[src/rtl/fifo_flags.sv]
// fifo_flags
// Synchronous single-clock FIFO with occupancy flag generation. One instance
// serves one flow-control channel. The four flags are one-hot (or all low at
// mid occupancy), so the flow-control block can treat them as an occupancy class.
//
// Ports:
//   clk          rising-edge clock
//   reset        synchronous, active-high reset
//   wr_en        write request
//   data_in      write data
//   rd_en        read request
//   data_out     registered read data (one-cycle latency)
//   valid_out    data_out holds a word popped on the previous edge
//   full         count == DEPTH
//   almost_full  AF_THRESH <= count < DEPTH
//   empty        count == 0
//   almost_empty 0 < count <= AE_THRESH
//   count        current occupancy, 0..DEPTH
//   fifo_error   sticky overflow/underflow indicator, cleared only by reset
module fifo_flags #(
  parameter int DATA_WIDTH = 6,
  parameter int ADDR_WIDTH = 3,
  parameter int AF_THRESH  = 6,
  parameter int AE_THRESH  = 2
) (
  input  logic                  clk,
  input  logic                  reset,
  input  logic                  wr_en,
  input  logic [DATA_WIDTH-1:0] data_in,
  input  logic                  rd_en,
  output logic [DATA_WIDTH-1:0] data_out,
  output logic                  valid_out,
  output logic                  full,
  output logic                  almost_full,
  output logic                  empty,
  output logic                  almost_empty,
  output logic [ADDR_WIDTH:0]   count,
  output logic                  fifo_error
);

  localparam int DEPTH = 1 << ADDR_WIDTH;
  localparam logic [ADDR_WIDTH:0]   DEPTH_C = (ADDR_WIDTH + 1)'(DEPTH);
  localparam logic [ADDR_WIDTH:0]   AF_C    = (ADDR_WIDTH + 1)'(AF_THRESH);
  localparam logic [ADDR_WIDTH:0]   AE_C    = (ADDR_WIDTH + 1)'(AE_THRESH);
  localparam logic [ADDR_WIDTH:0]   CNT_ONE = (ADDR_WIDTH + 1)'(1);
  localparam logic [ADDR_WIDTH-1:0] PTR_ONE = ADDR_WIDTH'(1);

  logic [DATA_WIDTH-1:0] mem [DEPTH];
  logic [ADDR_WIDTH-1:0] wr_ptr;
  logic [ADDR_WIDTH-1:0] rd_ptr;
  logic                  rd_accept;
  logic                  wr_accept;

  // Accept decisions. A read frees a slot in the same edge, so a write into a
  // full FIFO is still taken when a read is accepted alongside it. The read
  // side only looks at the registered count, so a word written this edge can
  // never be read back through the same edge (no fall-through).
  always_comb begin
    rd_accept = rd_en & ~empty;
    wr_accept = wr_en & (~full | rd_accept);
  end

  // Flags are pure decodes of the registered count, so they never glitch on
  // input changes. almost_full excludes full and almost_empty excludes empty,
  // which keeps the four flags mutually exclusive.
  always_comb begin
    empty        = (count == '0);
    full         = (count == DEPTH_C);
    almost_full  = (count >= AF_C) && !full;
    almost_empty = (count <= AE_C) && !empty;
  end

  // Storage array. Contents are never cleared; only the pointers define
  // which entries are live, so reset does not need to touch it.
  always_ff @(posedge clk) begin
    if (!reset && wr_accept) begin
      mem[wr_ptr] <= data_in;
    end
  end

  // Pointers, occupancy, read port and error tracking. Reset wins over any
  // request. Pointers wrap naturally at DEPTH. The error bit records any
  // dropped write or rejected read and stays set until the next reset.
  always_ff @(posedge clk) begin
    if (reset) begin
      wr_ptr     <= '0;
      rd_ptr     <= '0;
      count      <= '0;
      data_out   <= '0;
      valid_out  <= 1'b0;
      fifo_error <= 1'b0;
    end else begin
      if (wr_accept) begin
        wr_ptr <= wr_ptr + PTR_ONE;
      end
      if (rd_accept) begin
        data_out <= mem[rd_ptr];
        rd_ptr   <= rd_ptr + PTR_ONE;
      end
      valid_out <= rd_accept;
      case ({wr_accept, rd_accept})
        2'b10:   count <= count + CNT_ONE;
        2'b01:   count <= count - CNT_ONE;
        default: count <= count;
      endcase
      if ((wr_en && !wr_accept) || (rd_en && empty)) begin
        fifo_error <= 1'b1;
      end
    end
  end

endmodule
[config.mk]
export PLATFORM = ihp-sg13g2
export DESIGN_NAME = fifo_flags
export DESIGN_NICKNAME = d
export VERILOG_FILES = /design/src/rtl/fifo_flags.sv
export SDC_FILE = /design/constraint.sdc
export NUM_CORES = 1
export LEC_CHECK = 0
export BUFFER_PORTS_ARGS = -buffer_cell sg13g2_buf_2
export CORE_MARGIN = 35
export CORE_UTILIZATION = 60
export DETAILED_ROUTE_END_ITERATION = 8
export PLACE_DENSITY = 0.83
export SETUP_SLACK_MARGIN = 0.15
export SYNTH_ARGS = -nofsm -noshare
export SYNTH_HDL_FRONTEND = slang
export SYNTH_SLANG_ARGS = --single-unit
[constraint.sdc]
create_clock -name clk -period 2.01 [get_ports clk]
set_clock_uncertainty 0.15 [all_clocks]
set_input_delay 0.201 -clock clk [delete_from_list [all_inputs] [get_ports clk]]
set_output_delay 0.201 -clock clk [all_outputs]
set_load 0.1 [all_outputs]
==> metrics.cfg, run 1 <==
[status]
run_status = finished with violations
violations = max-fanout violations

[synthesis]
ys_ff_latch = 66
postSynthAreaPerCell_sq_um = 23.5
syn_inst = 248
ys_types = 32
seq_area_frac_synth_pct = 55.5
syn_area_sq_um = 5820
ys_warn_count = 1

[floorplanning]
die_h_um = 169
die_w_um = 169
initial_core_util_pct = 62.6
dieArea_sq_um = 28400
rows = 25
core_area_sq_um = 9300
ios = 26
tapCellCount = 0

[final_layout]
diodes = 0
area.growth.synth_to_final_pct = 19.8
final_cell_mix = dfrbpq_1, tiehi, mux2_1
drive_gt1_share_pct = 12.9
fill_cells = 375
fin_util_pct = 75.0
nNetsFinal = 369

[grt]
grt_overflow = 0
first_global_vias = 2224
grt_max_degree = 17
grt_first_pass_wirelength_um = 14800
grt_usage_pct = 4.67
antenna_found_initial = 0

[clock_tree]
ctsResizeCount = 0
clk_pin_slew_worst_paths_ns = 0.03
cts-root-buf = buf_4
h-tree-depth = 4
cts_setup_buffers = 0
cts_tree = done
clock_latency_ns = 0.33
clockBufferDepth = 2
clock_sinks = 66
cts-buffers-inserted = 17

[placement]
hpwlAfterDp_um = 7200
portBuffers = 25
place_ws_ns = 0.454
routabilityCongestion = 0.466

[sta]
slew_viol_final = 0
fin_ws_ns = 0.402
fmax_ghz = 0.622
period_share_pct = 80.0
fin_setup_tns_ns = 0
setup_violations = 0
worst_slew_pin_slew_ns = 0.523
max_slew_margin_pct = 79.2
hold_violations = 0
finalCriticalPeriod_ns = 1.61
drv_fanout = 1
rsz0062_at_grt = no

[routing]
routed_via_density = 5.53
drt-initial-drc-count = 117
dr.pass1.iters = 4
drc = 0
wire_per_inst_um = 25.8
wirelength_um = 9570
vias = 2053
ant_nets = 0

[critical_path]
crit_fanout = 8
path_class = input pin to register
crit_required_ns = 2.07
cpPeakStageDelay_ns = 0.43
cp_cell_sequence = dlygate4sd3_1 > buf_2 > inv_1 > nand2_1 > nor4_2 > mux2_1
cp.buffers_inverters = 3
setup.worst_path.end_class = register
worstSetupStartpointType = input pin
crit_family = buffers and inverters
arrival_ns = 1.67
cp_slowest_cell = nor4_2

[worst_hold_path]
hold_class = input pin to register

[pwr]
ir_drop_mv = 6.40
p_leak_nw = 190
p_per_area_nw_per_um2 = 515

[job]
max-cap-violations = 0

[path summary, 6_finish.rpt]
path,slack [ns],depth (start not counted),end,startpoint
worst max-delay path,0.40,6,mem[3][5]$_DFFE_PP_,reset
worst min-delay path,0.05,4,valid_out$_SDFF_PP0_,rd_en
worst max register to register,0.46,6,mem[0][1]$_DFFE_PP_,count[1]$_SDFFE_PP0P_
worst min register to register,0.15,2,fifo_error$_SDFFE_PP0P_,fifo_error$_SDFFE_PP0P_
[timing repair]
action | 4_1_cts | 5_1_grt
hold buffers | 7 | 0
setup endpoints to repair | 0 | 0
hold endpoints to repair | 50 | 0
[state kept, by name, indices dropped and copies added (netlist names)]
signal and count:
count 4, data_out 6, fifo_error 1, mem 48
rd_ptr 3, valid_out 1, wr_ptr 3
[logic make-up (layout without fill, tap and decap cells)]
family,after synthesis,in the layout,synth area share (%)
DFF,66,66,55.5
muxes,63,63,23.7
and+or+nand+nor,53,53,9.13
AOI/OAI and AO/OA,33,33,5.42
buffers and inverters,26,84,4.58
xor gates and xnor gates,6,6,1.50
other,1,66,0.125
[worst reg2reg max path, delay by kind of cell (launching register included)]
| kind | cells | stage delay (ns) |
|---|---|---|
| and+or+nand+nor | 2 | 0.40 |
| buffers and inverters | 2 | 0.35 |
| DFF | 1 | 0.25 |
| AOI/OAI and AO/OA | 1 | 0.13 |
| muxes | 1 | 0.16 |
[report_power, final]
part | internal [mW] | total, mW | switching, mW
logic | 0.237 | 0.495 | 0.258
registers | 2.03 | 2.10 | 0.0703
clock network | 0.620 | 0.999 | 0.380
total | 2.89 | 3.59 | 0.708
[synthesized netlist by cell type]
master	number	share of area, %
nor2b_2	1	0.22
or2_1	4	0.62
and4_1	3	0.75
nand3b_1	1	0.22
tiehi	1	0.12
nand2_1	4	0.50
nor4_2	2	0.75
xor2_1	3	0.75
buf_4	7	1.7
mux4_1	12	7.9
a21oi_1	18	2.8
o21ai_1	11	1.7
xnor2_1	3	0.75
nand3_1	2	0.31
nand4_1	4	0.75
a21oi_2	1	0.25
nor2b_1	9	1.4
buf_8	2	0.81
nor3_2	1	0.28
inv_1	8	0.75
a21o_1	3	0.65
mux2_1	51	16
or4_1	2	0.50
nor4_1	1	0.19
nor2_1	12	1.5
buf_2	5	0.78
dfrbpq_1	66	56
and3_1	1	0.22
nand2b_1	1	0.16
buf_1	4	0.50
and2_1	4	0.62
nor3_1	1	0.16
[per-layer routing]
| metal | wire, um | vias up | GRT usage, % |
|---|---|---|---|
| Metal1 | - | 1123 | - |
| Metal2 | 5330 | 915 | 11.8 |
| Metal3 | 4130 | 15 | 7.34 |
| Metal4 | 103 | 0 | 0 |
| Metal5 | 0 | - | 0 |
[layout make-up]
cell class | count | area, sq um | share of cell area [%]
clock buffers | 17 | 392 | 5.62
clock inverters | 14 | 76.2 | 1.09
inverters | 8 | 43.5 | 0.624
multi-input cells | 155 | 2320 | 33.2
flip-flops and latches | 66 | 3230 | 46.3
tie cells | 66 | 479 | 6.86
repair buffers | 45 | 437 | 6.27
[through the flow]
step                      std cells  hold WS (ns)  power, mW  cell area (sq um)
after floorplan                 313         0.149       2.51               6300
after global placement          333         0.127       2.59               6400
after detailed placement        333         0.124       2.61               6400
after CTS                       371        0.0369       3.62               6980
after global routing            371        0.0496       3.71               6980
final                           371        0.0477       3.59               6980
Power figures use the tool's default switching activity.
==> run 2: changes to the inputs <==
- CORE_UTILIZATION: 60 -> 53
- PLACE_DENSITY: 0.83 -> 0.77
- clock period: 2.01 -> 1.4 ns (I/O delays scaled with it)
==> run 2 against run 1 <==
The run still ends with max-fanout violations unresolved. Setup slack got worse by 0.34 ns. Count of clock-buffer cells in the layout unchanged. Critical endpoint is now empty. Sequential power is 43% higher. Clock power grew 44%. Cell area is 8.8% higher. Combinational power grew 66%.
==> metrics.cfg, run 2 (synthesis results as in run 1) <==
[critical_path]
worstSetupStartpointType = register
crit_required_ns = 1.11
setup.worst_path.end_class = output pin
arrival_ns = 1.05
path_class = register to output pin
r2r_slack_ns = 0.13
crit_fanout = 6

[final_layout]
largest_reg_flops = 48
fin_cells = 409
regMostFlops = mem
top_regs = mem (48), data_out (6), count (4)
nNetsFinal = 407
final_area_sq_um = 7590
drive_gt1_share_pct = 20.3
fill_cells = 413
diodes = 0
final_common_cell = tiehi
final_cell_mix = tiehi, dfrbpq_1, mux2_1
area.growth.synth_to_final_pct = 30.3
fin_util_pct = 73.8

[routing]
routed_via_density = 5.55
drt-initial-drc-count = 108
dr.pass1.iters = 4
vias = 2270
drc = 0
wire_per_inst_um = 25.0
wirelength_um = 10200
ant_nets = 0

[clock_tree]
clk_pin_slew_worst_paths_ns = 0.03
clock_sinks = 66
cts_tree = done
cts-root-buf = buf_4
clock_latency_ns = 0.33
clockBufferDepth = 2
cts-buffers-inserted = 17
h-tree-depth = 4

[worst_hold_path]
hold_class = input pin to register

[grt]
grt_usage_pct = 4.41
first_global_vias = 2292
grt_overflow = 0
antenna_found_initial = 0
grt_max_degree = 17
grt_first_pass_wirelength_um = 15100

[status]
violations = max-fanout violations
run_status = finished with violations

[floorplanning]
die_w_um = 175
initial_core_util_pct = 56.6
dieArea_sq_um = 30600
tapCellCount = 0
rows = 26
die_h_um = 175
ios = 26
core_area_sq_um = 10300

[placement]
hpwlAfterDp_um = 7220
portBuffers = 25
dp_cells = 353
routabilityCongestion = 0.472
place_ws_ns = 0.00963
placed_area_sq_um = 6590

[sta]
max_slew_margin_pct = 91.3
fmax_ghz = 0.747
fin_ws_ns = 0.0609
hold_violations = 0
drv_fanout = 1
setup_violations = 0
finalCriticalPeriod_ns = 1.34
worst_slew_pin_slew_ns = 0.219
period_share_pct = 95.7
fin_setup_tns_ns = 0
slew_viol_final = 0
finalHoldWorstSlack_ns = 0.0427
rsz0062_at_grt = yes

[pwr]
p_leak_nw = 229
fin_total_pwr_mw = 5.28
ir_drop_mv = 8.80
p_per_area_nw_per_um2 = 696

[job]
max-cap-violations = 0

run 2: cell types whose count changed in the layout (fill, tap and decap cells not counted), moves of 2 or more:
cell and change:
and4_1 -3, dfrbpq_2 +4, buf_2 +5, nor2_1 -3, buf_4 +4, buf_1 +15
nor2_2 +3, buf_16 +2, buf_8 +11, and4_2 +3, dfrbpq_1 -4
run 2: worst max-delay path, cell delays in order (launching register included):
cell and delay, ns:
dfrbpq_2 0.19, buf_8 0.08, or4_1 0.22, buf_2 0.11, inv_4 0.04, buf_16 0.08
run 2: final cells by class:
| cell class | count | area [sq um] | area share [%] |
|---|---|---|---|
| Sequential cell | 66 | 3240 | 42.7 |
| Timing Repair Buffer | 83 | 1020 | 13.4 |
| Inverter | 8 | 49.0 | 0.645 |
| Clock inverter | 14 | 76.2 | 1.00 |
| Multi-Input combinational cell | 155 | 2340 | 30.8 |
| Tie cell | 66 | 479 | 6.31 |
| Clock buffer | 17 | 392 | 5.16 |
run 2: metal layers:
layer | GRT usage [%] | up-vias | routed length [um]
Metal5 | 0 | - | 0
Metal4 | 0 | 0 | 311
Metal3 | 6.88 | 54 | 4370
Metal2 | 11.2 | 1015 | 5540
Metal1 | - | 1201 | -
run 2: report_power, final:
group	switching (mW)	internal, mW	total [mW]
Combinational	0.398	0.427	0.824
Sequential	0.0980	2.92	3.01
Clock	0.552	0.890	1.44
run 2: path summary, 6_finish.rpt:
check,from,endpoint,cells past startpoint
max reg2reg,count[0]$_SDFFE_PP0P_,mem[6][0]$_DFFE_PP_,7
max,count[1]$_SDFFE_PP0P_,empty,5
min,reset,data_out[3]$_SDFFE_PP0P_,5
min reg2reg,fifo_error$_SDFFE_PP0P_,fifo_error$_SDFFE_PP0P_,2
run 2: timing repair:
action | in CTS | in global routing
hold buffers | 8 | 0
resized for setup | 31 | 22
setup buffers | 4 | 13
gates cloned | 0 | 0
pin swaps | 4 | 5
endpoints found under the setup margin | 51 | 48
hold endpoints to repair | 56 | 0
==> run 3: changes to the inputs <==
- CORE_ASPECT_RATIO: default -> 0.6
==> run 3 against run 2 <==
Sequential power is essentially flat. Global-route usage grew 0.25 points. Critical path type unchanged. Critical endpoint unchanged. Via count down 0.70%. Sequential share of layout area fell by 0.13 points. Fmax is 1.7% lower. Non-clock buffer count unchanged. Clock power is essentially flat. The run still ends with max-fanout violations unresolved.
==> metrics.cfg, run 3 (synthesis results as in run 1) <==
[critical_path]
crit_family = buffers and inverters
worstSetupStartpointType = register
cp.buffers_inverters = 4
worstRegToRegCells = 6
crit_required_ns = 1.11
r2r-start = count[1]$_SDFFE_PP0P_
cp_cell_sequence = buf_8 > or4_1 > buf_8 > inv_8 > buf_16
cp_common_cell = buf_8
cpPeakStageDelay_ns = 0.25
cp_slowest_cell = or4_1
r2r-end = mem[4][4]$_DFFE_PP_
cp_num_cells = 5
r2r_slack_ns = 0.13
path_class = register to output pin
arrival_ns = 1.07
crit_fanout = 5
setup.worst_path.end_class = output pin

[placement]
place_ws_ns = -0.0439
hpwlAfterDp_um = 7480
portBuffers = 25
routabilityCongestion = 0.471

[floorplanning]
tapCellCount = 0
rows = 20
die_h_um = 151
die_w_um = 205
dieArea_sq_um = 31000
core_area_sq_um = 10200
initial_core_util_pct = 57.1
ios = 26

[pwr]
fin_total_pwr_mw = 5.32
p_per_area_nw_per_um2 = 699
p_leak_nw = 222
ir_drop_mv = 7.59

[final_layout]
top_regs = mem (48), data_out (6), count (4)
diodes = 0
largest_reg_flops = 48
regMostFlops = mem
nNetsFinal = 407
final_common_cell = tiehi
area.growth.synth_to_final_pct = 30.7
final_cell_mix = tiehi, dfrbpq_1, mux2_1
drive_gt1_share_pct = 20.0

[grt]
use_metal2_pct = 10.3
grt_first_pass_wirelength_um = 16300
grt_use_metal4_pct = 0
grt_usage_pct = 4.67
antenna_found_initial = 0
grt_overflow = 0
metal3_usage_pct = 8.54
first_global_vias = 2430
grt_max_degree = 17
busiest_layer = Metal2

[routing]
dr.pass1.iters = 6
routed_via_density = 5.50
wire_per_inst_um = 26.2
drc = 0
vias = 2254
drt-initial-drc-count = 127
wirelength_um = 10700
ant_nets = 0

[sta]
drv_fanout = 1
fmax_ghz = 0.734
slew_viol_final = 0
period_share_pct = 97.4
fin_ws_ns = 0.0371
worst_slew_pin_slew_ns = 0.235
hold_violations = 0
rsz0062_at_grt = yes
max_slew_margin_pct = 90.6
finalCriticalPeriod_ns = 1.36
setup_violations = 0

[clock_tree]
cts-root-buf = buf_4
clk_pin_slew_worst_paths_ns = 0.03
cts_tree = done
clock_latency_ns = 0.33
h-tree-depth = 4
cts-buffers-inserted = 17
clock_sinks = 66
clockBufferDepth = 2

[worst_hold_path]
hold-path-endpoint = data_out[1]$_SDFFE_PP0P_
hp-start = reset
hold_class = input pin to register
hold_depth = 5

[status]
run_status = finished with violations
violations = max-fanout violations

[job]
max-cap-violations = 0

-- run 3: final cells by class --
type / count / area, sq um
sequential: 66 / 3240
multi-input combinational: 155 / 2360
timing repair buffer: 83 / 1010
clock inverter: 14 / 76.2
clock buffer: 18 / 399
tie: 66 / 479
inverter: 8 / 56.2
fill: 406 / 2580
-- run 3: per-stage QoR --
stage	area (sq um)	setup TNS, ns	cells	util [%]	hold slack, ns
6_report	7620	0	410	74.7	0.0283
5_1_grt	7620	-0.00708	410	74.7	0.0343
4_1_cts	7440	0	401	72.9	0.00462
3_5_place_dp	6550	-0.472	351	64.3	0.146
3_3_place_gp	6550	-0.233	351	64.3	0.126
2_1_floorplan	6360	-0.197	313	-	0.119
-- run 3: where the power goes --
part           internal [mW]  total (mW)  switching (mW)
Clock                  0.898        1.45           0.556
Sequential              2.92        3.01          0.0984
Combinational          0.436       0.853           0.417
Total                   4.25        5.32            1.07
-- run 3: worst max-delay path by stage --
| stage | from | to |
|---|---|---|
| floorplan | count[0]$_SDFFE_PP0P_ | mem[3][0]$_DFFE_PP_ |
| global placement | wr_ptr[1]$_SDFFE_PP0P_ | mem[7][2]$_DFFE_PP_ |
| detailed placement | wr_ptr[1]$_SDFFE_PP0P_ | mem[6][1]$_DFFE_PP_ |
| CTS | count[3]$_SDFFE_PP0P_ | almost_empty |
| global route | count[2]$_SDFFE_PP0P_ | empty |
| finish | count[2]$_SDFFE_PP0P_ | empty |
-- run 3: worst register-to-register path, stage delays in order (launching register included) --
cell	delay [ns]
dfrbpq_2	0.21
nor3_2	0.05
buf_1	0.07
a21oi_2	0.11
buf_1	0.09
and4_2	0.28
mux2_1	0.19
-- run 3: timing repair --
| item | CTS | global route |
|---|---|---|
| resized for setup | 29 | 16 |
| endpoints found under the hold margin | 52 | 0 |
| setup buffers | 11 | 9 |
| gates cloned | 0 | 0 |
| hold buffers | 7 | 0 |
| setup endpoints to repair | 45 | 45 |
| pin swaps | 4 | 5 |
-- run 3: per-layer routing --
layer	routed length, um	share of wire [%]
Metal5	0	0
Metal4	112	1.0
Metal3	5250	49
Metal2	5370	50
